<file path="src/rtl/flit_fifo.sv">
// Flit FIFO: circular buffer with registered read port, no write-to-read bypass.
// Optional sticky overflow/underflow flag enabled by defining FLIT_FIFO_ERR_EN.
module flit_fifo #(
    parameter int DATA_WIDTH = 32,
    parameter int DEPTH      = 4
) (
    input  logic                  clk,
    input  logic                  rst,
    input  logic                  wr_en,
    input  logic [DATA_WIDTH-1:0] data_in,
    input  logic                  rd_en,
    output logic [DATA_WIDTH-1:0] data_out,
    output logic                  valid_out,
    output logic [2:0]            flit_id,
    output logic                  empty,
    output logic                  full,
    output logic                  err
);
    localparam int AW = $clog2(DEPTH);
    localparam logic [AW:0] DEPTH_C = DEPTH[AW:0];

    logic [DATA_WIDTH-1:0] mem_q [DEPTH];
    logic [AW-1:0]         wr_ptr_q, wr_ptr_d;
    logic [AW-1:0]         rd_ptr_q, rd_ptr_d;
    logic [AW:0]           cnt_q, cnt_d;
    logic [DATA_WIDTH-1:0] data_out_q, data_out_d;
    logic                  valid_q, valid_d;
    logic                  rd_acc, wr_acc;

    always_comb begin
        empty      = (cnt_q == '0);
        full       = (cnt_q == DEPTH_C);
        rd_acc     = rd_en & ~empty;
        // a read in the same cycle frees a slot, so a full FIFO still accepts
        wr_acc     = wr_en & (~full | rd_acc);
        wr_ptr_d   = wr_acc ? wr_ptr_q + AW'(1) : wr_ptr_q;
        rd_ptr_d   = rd_acc ? rd_ptr_q + AW'(1) : rd_ptr_q;
        data_out_d = rd_acc ? mem_q[rd_ptr_q] : data_out_q;
        valid_d    = rd_acc;
        cnt_d      = cnt_q;
        if (wr_acc && !rd_acc)
            cnt_d = cnt_q + 1'b1;
        else if (rd_acc && !wr_acc)
            cnt_d = cnt_q - 1'b1;
    end

    always_ff @(posedge clk) begin
        if (!rst) begin
            wr_ptr_q   <= '0;
            rd_ptr_q   <= '0;
            cnt_q      <= '0;
            data_out_q <= '0;
            valid_q    <= 1'b0;
        end else begin
            wr_ptr_q   <= wr_ptr_d;
            rd_ptr_q   <= rd_ptr_d;
            cnt_q      <= cnt_d;
            data_out_q <= data_out_d;
            valid_q    <= valid_d;
        end
    end

    // storage is not reset; pointers alone define which slots are live
    always_ff @(posedge clk) begin
        if (rst && wr_acc)
            mem_q[wr_ptr_q] <= data_in;
    end

    assign data_out  = data_out_q;
    assign valid_out = valid_q;
    assign flit_id   = valid_q ? data_out_q[DATA_WIDTH-1:DATA_WIDTH-3] : 3'b000;

`ifdef FLIT_FIFO_ERR_EN
    logic err_q, err_d;

    always_comb begin
        err_d = err_q | (wr_en & full & ~rd_acc) | (rd_en & empty);
    end

    always_ff @(posedge clk) begin
        if (!rst)
            err_q <= 1'b0;
        else
            err_q <= err_d;
    end

    assign err = err_q;
`else
    assign err = 1'b0;
`endif
endmodule

</file>
<file path="config.mk">
export PLATFORM = ihp-sg13g2
export DESIGN_NAME = flit_fifo
export DESIGN_NICKNAME = d
export VERILOG_FILES = /design/src/rtl/flit_fifo.sv
export SDC_FILE = /design/constraint.sdc
export NUM_CORES = 1
export LEC_CHECK = 0
export BUFFER_PORTS_ARGS = -buffer_cell sg13g2_buf_2
export CORE_MARGIN = 30
export CORE_UTILIZATION = 60
export DETAILED_ROUTE_END_ITERATION = 8
export PLACE_DENSITY = 0.88
export SETUP_SLACK_MARGIN = 0.3
export SYNTH_ARGS = -nofsm -noshare
export SYNTH_HDL_FRONTEND = slang
export SYNTH_SLANG_ARGS = --single-unit
</file>
<file path="constraint.sdc">
create_clock -name clk -period 1.9 [get_ports clk]
set_clock_uncertainty 0.15 [all_clocks]
set_input_delay 0.095 -clock clk [delete_from_list [all_inputs] [get_ports clk]]
set_output_delay 0.095 -clock clk [all_outputs]
set_load 0.02 [all_outputs]
</file>
==> results of run 1 <==
## power by group
part / total (mW) / internal [mW] / switching (mW)
sequential: 6.19 / 5.88 / 0.309
clock: 3.65 / 2.51 / 1.14
combinational: 1.07 / 0.682 / 0.385
## cell families (layout without fill, tap and decap cells)
family | Yosys count | in the layout | share of synthesized area [%]
mux | 161 | 161 | 26.2
flops | 168 | 168 | 60.5
other cells | 2 | 169 | 0.107
simple gates | 29 | 29 | 2.00
compound gates | 43 | 43 | 3.47
xor+xnor | 5 | 5 | 0.533
buf+inv | 73 | 259 | 7.25
## routing by layer
layer / share of wire, % / vias up / GRT usage [%]
Metal1: - / 2438 / -
Metal2: 59 / 2207 / 20.6
Metal3: 38 / 102 / 10.5
Metal4: 2.8 / 0 / 0
Metal5: 0 / - / 0
## how the worst max path moves through the flow
| stage | start | to | slack [ps] |
|---|---|---|---|
| 2_1_floorplan | cnt_q[1] | mem_q[2][10] | 720 |
| 3_3_place_gp | cnt_q[2] | mem_q[0][27] | 320 |
| 3_5_place_dp | cnt_q[2] | mem_q[0][27] | 310 |
| 4_1_cts | cnt_q[2] | mem_q[3][14] | 350 |
| 5_1_grt | cnt_q[1] | data_out[16] | 310 |
| 6_report | cnt_q[1] | data_out[16] | 390 |
## through the flow
stage	worst slack, ps	hold slack [ps]
2_1_floorplan	723	76.2
3_3_place_gp	323	148
3_5_place_dp	311	149
4_1_cts	354	136
5_1_grt	314	152
6_report	389	159
## area by class of cell
cell class                      instances  area, sq um  share of cell area, %
Timing Repair Buffer                  165         1730                   9.96
Tie cell                              169         1230                   7.08
Inverter                               37          205                   1.18
Multi-Input combinational cell        238         4380                   25.3
Clock inverter                          8         43.5                  0.251
Clock buffer                           49         1500                   8.69
Sequential cell                       168         8230                   47.5
## critical path: stages, from the launching register on
cell,delay (ps)
dfrbpq_1,210
buf_1,170
or3_1,170
and3_1,250
buf_2,170
buf_2,140
a22oi_1,80
inv_1,50
## synthesized netlist by cell type (2+ instances only)
library cell / count
dfrbpq_1: 168
mux2_1: 127
inv_1: 35
a22oi_1: 32
mux4_1: 32
buf_8: 15
buf_16: 6
buf_2: 6
and2_1: 5
buf_4: 5
nand3_1: 5
nor2_1: 5
buf_1: 4
o21ai_1: 4
a21oi_2: 3
nor2b_1: 3
xor2_1: 3
a21oi_1: 2
inv_2: 2
mux2_2: 2
nand2_1: 2
nand4_1: 2
xnor2_1: 2
## sequential cells by signal (all words and copies together) (netlist names)
name,count
rd_ptr_q,2
data_out,32
wr_ptr_q,2
valid_out,1
cnt_q,3
mem_q,128
## repair_timing
item                                    CTS  global route
endpoints found under the setup margin    5            20
endpoints found under the hold margin   137             0
setup buffers                             1             6
pin swaps                                 1             3
hold buffers                             35             0
==> impl_metrics.py, run 1 <==
metrics = {
    "setup_path": {
        "r2r_start": "cnt_q[1]",
        "startpoint_type": "register",
        "cp.arrival_ps": 1610,
        "reg2reg_to": "data_out[16]",
        "rrSetupSlack_ps": 390,
        "crit_path_end_kind": "register",
        "worstPathRequired_ps": 2000,
        "cp_max_fo": 8,
        "worstSetupPathType": "register to register",
        "reg2regPathDepth": 7,
    },
    "min_path": {
        "hold_path_depth": 2,
        "hold_class": "register to register",
        "min_to": "data_out[1]",
        "hp-start": "data_out[1]",
    },
    "die": {
        "io_pins": 75,
        "tap_cells": 0,
        "start_util_pct": 61.5,
        "die_w_um": 211,
        "row_count": 39,
        "die_area_sq_um": 44400,
        "core_area_sq_um": 22100,
        "fp.dieH_um": 211,
    },
    "clock_tree": {
        "numCtsBuffers": 49,
        "cts_tree": "done",
        "clk_pin_slew_ps": 30,
        "cts_resized": 0,
        "h-tree-depth": 5,
        "cts_sinks": 168,
        "cts_buffer_depth": 3,
        "insertion_delay_ps": 370,
        "clockRootBuffer": "buf_8",
    },
    "drt": {
        "wirelength_um": 24600,
        "postRouteAntennaNets": 0,
        "drtIter0Drc": 281,
        "route.detailed.drc": 0,
        "dr_wl_metal3_um": 9440,
        "metal4WireLength_um": 698,
        "routedWlPerCell_um": 29.5,
        "wirelength_metal2_um": 14500,
        "vias_per_cell": 5.69,
        "drt_pass1_iterations": 4,
        "num_vias": 4747,
    },
    "cells_and_area": {
        "post_layout_nonfiller_instances": 834,
        "fin_util_pct": 78.2,
        "insertedDiodeCount": 0,
        "drive_gt1_share_pct": 18.0,
        "layout.nets": 864,
        "area_growth_pct": 27.2,
        "layout_common_cells": "168 x dfrbpq_1, 168 x tiehi, 127 x mux2_1",
        "final_area_sq_um": 17300,
        "n_fill_cell": 730,
    },
    "synthesis": {
        "synth.distinct_cells": 34,
        "synth_top_area_cell": "dfrbpq_1",
        "yosysSeqAreaShare_pct": 60.5,
        "synth_top_area_share_pct": 60.5,
        "synth_warnings": 1,
        "yosys_register_bits": 168,
        "synth_cells": 481,
        "synth_area_leaders": "dfrbpq_1 60%, mux2_1 17%, mux4_1 9.0%",
        "ys.flop_type": "dfrbpq_1",
        "synth_area_per_cell_sq_um": 28.3,
        "netlist_area_sq_um": 13600,
    },
    "timing": {
        "setup_tns_ps": 0,
        "period_needed_ps": 1510,
        "drv_slew": 0,
        "tightest_slew_ps": 412,
        "hold_viol_final": 0,
        "clock.fmax_mhz": 662,
        "finalCritPeriodShare_pct": 79.5,
        "rsz0062_at_grt": "no",
        "relSlewSlack_pct": 83.6,
        "setup_violations": 0,
        "drv_fanout": 1,
    },
    "power_and_ir_drop": {
        "powerDensity_nw_per_um2": 630,
        "p_leak_nw": 466,
        "peakVddDrop_mv": 8.23,
        "p_total_mw": 10.9,
    },
    "run": {
        "maxCapViolCount": 0,
    },
    "placed_design": {
        "placedInstanceArea_sq_um": 15100,
        "place_inst": 735,
        "port_buffers": 73,
        "gp_congestion": 0.507,
        "dpl.hpwl_um": 17500,
    },
    "grt": {
        "grt_pass1_vias": 5181,
        "grt_overflow": 0,
        "grt_pass1_wl_um": 38500,
        "track_usage_pct": 7.50,
        "grt_antenna_before_repair": 0,
        "grt_max_degree": 17,
    },
    "status": {
        "status": "finished, violations left",
        "violations": "fanout limit",
    },
}
Power figures use the tool's default switching activity.
==> inputs of run 2 (changes only) <==
--- a/config.mk
+++ b/config.mk
@@ -7,9 +7,9 @@
 export LEC_CHECK = 0
 export BUFFER_PORTS_ARGS = -buffer_cell sg13g2_buf_2
 export CORE_MARGIN = 30
-export CORE_UTILIZATION = 60
+export CORE_UTILIZATION = 53
 export DETAILED_ROUTE_END_ITERATION = 8
-export PLACE_DENSITY = 0.88
+export PLACE_DENSITY = 0.82
 export SETUP_SLACK_MARGIN = 0.3
 export SYNTH_ARGS = -nofsm -noshare
 export SYNTH_HDL_FRONTEND = slang
==> constraint.sdc (replaced) <==
create_clock -name clk -period 1.3 [get_ports clk]
set_clock_uncertainty 0.15 [all_clocks]
set_input_delay 0.065 -clock clk [delete_from_list [all_inputs] [get_ports clk]]
set_output_delay 0.065 -clock clk [all_outputs]
set_load 0.02 [all_outputs]
==> run 2 against run 1 <==
  * The flow finishes with violations (fanout limit, setup timing)
  * Critical path depth stayed put
  * Setup slack got worse by 430 ps
  * Critical path type unchanged
  * Sequential power grew 47%
  * Cell count is 4.8% higher
  * Global-route usage barely moved
==> impl_metrics.py, run 2 (synthesized netlist as in run 1, its figures left out) <==
metrics = {
    "grt": {
        "grt_pass1_vias": 5336,
        "grt_antenna_before_repair": 0,
        "grt_pass1_wl_um": 41000,
        "grt_max_degree": 17,
        "grt_overflow": 0,
        "track_usage_pct": 7.52,
    },
    "placed_design": {
        "place_ws_ps": 11.3,
        "port_buffers": 73,
        "placedInstanceArea_sq_um": 15300,
        "dpl.hpwl_um": 17500,
        "place_inst": 737,
        "gp_congestion": 0.501,
    },
    "status": {
        "violations": "fanout limit, setup timing",
        "status": "finished, violations left",
    },
    "drt": {
        "wirelength_um": 30600,
        "vias_per_cell": 6.01,
        "drtIter0Drc": 383,
        "route.detailed.drc": 0,
        "drt_pass1_iterations": 4,
        "postRouteAntennaNets": 0,
        "num_vias": 5251,
        "routedWlPerCell_um": 35.0,
    },
    "die": {
        "row_count": 42,
        "core_area_sq_um": 25400,
        "start_util_pct": 53.6,
        "fp.dieH_um": 220,
        "io_pins": 75,
        "die_w_um": 220,
        "tap_cells": 0,
        "die_area_sq_um": 48500,
    },
    "setup_path": {
        "reg2regPathDepth": 7,
        "startpoint_type": "register",
        "r2r_start": "cnt_q[2]",
        "reg2reg_to": "mem_q[0][20]",
        "worstPathRequired_ps": 1390,
        "critPathMaxStageDelay_ps": 180,
        "rrSetupSlack_ps": -40,
        "worstSetupPathType": "register to register",
        "crit_path_top_delay_cell": "dfrbpq_2",
        "cp.arrival_ps": 1430,
        "cp_max_fo": 7,
        "cp_cell_sequence": "nor2b_2 > a21oi_2 > buf_1 > nand3_1 > buf_8 > buf_16 > mux2_1",
        "crit_path_end_kind": "register",
    },
    "timing": {
        "finalCritPeriodShare_pct": 103,
        "hold_viol_final": 0,
        "setup_tns_ps": -285,
        "period_needed_ps": 1340,
        "rsz0062_at_grt": "yes",
        "drv_slew": 0,
        "relSlewSlack_pct": 90.5,
        "setup_violations": 36,
        "tightest_slew_ps": 237,
        "holdWs_ps": 14.1,
        "drv_fanout": 1,
        "fin_ws_ps": -39.5,
        "clock.fmax_mhz": 747,
    },
    "power_and_ir_drop": {
        "powerDensity_nw_per_um2": 868,
        "peakVddDrop_mv": 6.67,
        "p_leak_nw": 608,
        "p_total_mw": 16.4,
    },
    "cells_and_area": {
        "layout_commonest_cell": "tiehi",
        "fin_util_pct": 74.6,
        "regMostFlops": "mem_q",
        "largest_reg_flops": 128,
        "insertedDiodeCount": 0,
        "layout.nets": 903,
        "post_layout_nonfiller_instances": 874,
        "layout_common_cells": "168 x tiehi, 162 x dfrbpq_1, 127 x mux2_1",
        "drive_gt1_share_pct": 24.6,
        "final_area_sq_um": 18900,
        "n_fill_cell": 882,
        "area_growth_pct": 39.1,
    },
    "clock_tree": {
        "cts_sinks": 168,
        "h-tree-depth": 5,
        "clockRootBuffer": "buf_8",
        "numCtsBuffers": 49,
        "cts_buffer_depth": 3,
        "clk_pin_slew_ps": 30,
        "insertion_delay_ps": 380,
        "cts_tree": "done",
    },
    "min_path": {
        "hp-start": "rst",
        "hold_path_depth": 3,
        "hold_class": "input pin to register",
        "min_to": "cnt_q[0]",
    },
    "run": {
        "maxCapViolCount": 0,
    },
}
==> run 2: cell count changes in the layout (fill, tap and decap cells not counted), moves of 2 or more <==
cell           before  now
buf_8              35   70
buf_16             16   34
buf_1              39   24
dfrbpq_1          168  162
dfrbpq_2            0    6
buf_2              86   82
buf_4               3    6
dlygate4sd3_1      35   37
inv_1              43   41
inv_2               2    4
==> run 2: metal layers <==
metal   wire length [um]  vias to the layer above  global-route usage, %
Metal5                 1                        -                      0
Metal4              1560                        2                  0.252
Metal3             11500                      174                   10.6
Metal2             17500                     2555                   20.4
Metal1                 -                     2520                      -
==> run 2: timing repair <==
action	CTS	global route
setup buffers	24	17
endpoints found under the setup margin	168	175
hold endpoints to repair	141	5
gates cloned	0	0
hold buffers	35	4
resized for setup	83	38
pin swaps	16	29
==> run 2: how the worst max path moves through the flow <==
stage | startpoint | to | slack [ps] | depth (start not counted)
3_5_place_dp | cnt_q[2] | mem_q[2][19] | 10 | 6
4_1_cts | cnt_q[2] | mem_q[3][19] | 100 | 6
2_1_floorplan | rd_ptr_q[0] | data_out[10] | 180 | 5
5_1_grt | cnt_q[2] | mem_q[0][20] | -80 | 7
6_report | cnt_q[2] | mem_q[0][20] | -40 | 7
3_3_place_gp | cnt_q[2] | mem_q[2][30] | 50 | 6
==> run 2: worst max-delay path: cells and delay by family, from the launching register on <==
family	cells	cell delay [ps]
AO/OA/AOI/OAI	1	110
buffers and inverters	3	360
multiplexers	1	170
flip-flops	1	180
AND/OR/NAND/NOR	2	230
==> run 2: power breakdown <==
| group | switching (mW) | total, mW | internal, mW |
|---|---|---|---|
| sequential | 0.509 | 9.11 | 8.60 |
| combinational | 0.679 | 1.85 | 1.17 |
| clock | 1.79 | 5.47 | 3.68 |
| total | 2.98 | 16.4 | 13.4 |
==> run 2: final cells by class <==
| type | instances | area, sq um | area share, % |
|---|---|---|---|
| inverters | 37 | 209 | 1.10 |
| clock inverters | 8 | 43.5 | 0.230 |
| repair buffers | 204 | 3310 | 17.5 |
| clock buffers | 50 | 1510 | 7.98 |
| tie cells | 169 | 1230 | 6.48 |
| multi-input cells | 238 | 4390 | 23.2 |
| flip-flops and latches | 168 | 8240 | 43.5 |
==> inputs of run 3 (changes only) <==
--- a/config.mk
+++ b/config.mk
@@ -14,3 +14,4 @@
 export SYNTH_ARGS = -nofsm -noshare
 export SYNTH_HDL_FRONTEND = slang
 export SYNTH_SLANG_ARGS = --single-unit
+export TNS_END_PERCENT = 20
==> run 3 against run 2 <==
  * The run ends with fanout limit unresolved
  * Worst hold slack improved by 8.0 ps
  * Sequential power decreased by 0.7%
  * Routed wire length decreased by 14%
  * Largest cell class unchanged
==> impl_metrics.py, run 3 (synthesized netlist as in run 1, its figures left out) <==
metrics = {
    "status": {
        "status": "finished, violations left",
        "violations": "fanout limit",
    },
    "cells_and_area": {
        "insertedDiodeCount": 0,
        "drive_gt1_share_pct": 23.8,
        "area_growth_pct": 38.2,
        "layout_common_cells": "168 x tiehi, 161 x dfrbpq_1, 127 x mux2_1",
        "largest_reg_flops": 128,
        "post_layout_nonfiller_instances": 877,
        "layout_commonest_cell": "tiehi",
        "regMostFlops": "mem_q",
        "layout.nets": 906,
    },
    "clock_tree": {
        "cts_sinks": 168,
        "h-tree-depth": 5,
        "clk_pin_slew_ps": 30,
        "cts_buffer_depth": 3,
        "insertion_delay_ps": 390,
        "numCtsBuffers": 49,
        "cts_tree": "done",
        "clockRootBuffer": "buf_8",
    },
    "placed_design": {
        "place_ws_ps": -1.21,
        "place_inst": 731,
        "port_buffers": 73,
        "gp_congestion": 0.497,
        "dpl.hpwl_um": 17400,
    },
    "die": {
        "core_area_sq_um": 25400,
        "start_util_pct": 53.6,
        "die_area_sq_um": 48500,
        "io_pins": 75,
        "tap_cells": 0,
        "row_count": 42,
        "fp.dieH_um": 220,
        "die_w_um": 220,
    },
    "run": {
        "maxCapViolCount": 0,
    },
    "timing": {
        "finalCritPeriodShare_pct": 98.9,
        "setup_violations": 0,
        "tightest_slew_ps": 264,
        "hold_viol_final": 0,
        "setup_tns_ps": 0,
        "clock.fmax_mhz": 778,
        "drv_fanout": 1,
        "relSlewSlack_pct": 89.5,
        "rsz0062_at_grt": "yes",
        "fin_ws_ps": 14.1,
        "drv_slew": 0,
        "holdWs_ps": 22.2,
        "period_needed_ps": 1290,
    },
    "drt": {
        "route.detailed.drc": 0,
        "routedWlPerCell_um": 30.1,
        "drtIter0Drc": 278,
        "drt_pass1_iterations": 4,
        "vias_per_cell": 5.56,
        "postRouteAntennaNets": 0,
        "num_vias": 4879,
        "wirelength_um": 26400,
    },
    "grt": {
        "grt_pass1_wl_um": 38300,
        "grt_pass1_vias": 5211,
        "grt_overflow": 0,
        "grt_antenna_before_repair": 0,
        "grt_max_degree": 17,
        "track_usage_pct": 7.00,
    },
    "setup_path": {
        "rrSetupSlack_ps": 10,
        "reg2reg_to": "wr_ptr_q[0]",
        "crit_path_end_kind": "register",
        "reg2regPathDepth": 10,
        "worstSetupPathType": "register to register",
        "r2r_start": "cnt_q[2]",
        "worstPathRequired_ps": 1400,
        "cp.arrival_ps": 1380,
        "startpoint_type": "register",
        "cp_max_fo": 4,
    },
    "power_and_ir_drop": {
        "seq_power_share_pct": 55.8,
        "peakVddDrop_mv": 6.13,
        "pwr-share-comb_pct": 11.1,
        "clockPowerShare_pct": 33.1,
        "powerDensity_nw_per_um2": 862,
        "switchingPower_mw": 2.76,
        "swShare_pct": 17.0,
        "p_leak_nw": 606,
        "p_int_mw": 13.5,
    },
    "min_path": {
        "hold_path_depth": 3,
        "hp-start": "rst",
        "hold_class": "input pin to register",
        "min_to": "cnt_q[0]",
    },
}
run 3: critical path, stage by stage (launching register included):
cell      delay [ps]
dfrbpq_2         190
nor2b_2          150
a21oi_2          100
buf_1             90
buf_1             70
buf_1             70
buf_1             60
buf_1             60
buf_2             70
xnor2_1           90
nor2_1            70
run 3: worst max-delay path by stage:
stage | slack (ps) | to | startpoint | cells past startpoint
6_report | 10 | wr_ptr_q[0] | cnt_q[2] | 10
5_1_grt | -10 | wr_ptr_q[0] | cnt_q[2] | 10
4_1_cts | 70 | full | cnt_q[2] | 4
3_5_place_dp | -1 | mem_q[2][20] | cnt_q[2] | 6
3_3_place_gp | 30 | mem_q[3][25] | cnt_q[2] | 6
2_1_floorplan | 180 | mem_q[2][10] | cnt_q[1] | 7
run 3: timing repair:
action | 4_1_cts | 5_1_grt
hold buffers | 35 | 1
hold endpoints to repair | 137 | 2
pin swaps | 7 | 41
endpoints found under the setup margin | 168 | 174
setup buffers | 33 | 19
gates resized for setup | 36 | 69
run 3: through the flow:
stage | area (sq um) | util, % | power [mW]
after floorplan | 14900 | - | 10.1
after global placement | 15300 | 60.3 | 10.4
after detailed placement | 15300 | 60.3 | 10.6
after CTS | 18000 | 71.1 | 16.1
after global routing | 18800 | 74.1 | 16.7
final | 18800 | 74.1 | 16.2
run 3: routing by layer:
layer	routed length (um)	up-vias	global-route usage (%)
Metal1	-	2525	-
Metal2	15200	2257	18.1
Metal3	10400	97	10.5
Metal4	736	0	0.261
Metal5	0	-	0
run 3: area by class of cell:
type	instances	area [sq um]
multi-input combinational	238	4390
clock inverter	8	43.5
tie	169	1230
fill	928	6560
inverter	37	207
timing repair buffer	207	3200
sequential	168	8240
clock buffer	50	1510
run 3: power groups by stage:
| stage | sequential [mW] | clock (mW) | combinational (mW) |
|---|---|---|---|
| 6_report | 9.05 | 5.36 | 1.79 |
| 5_1_grt | 9.14 | 5.66 | 1.91 |
| 4_1_cts | 9.04 | 5.40 | 1.66 |
| 3_5_place_dp | 9.09 | 0 | 1.47 |
| 3_3_place_gp | 9.02 | 0 | 1.43 |
| 2_1_floorplan | 8.95 | 0 | 1.18 |
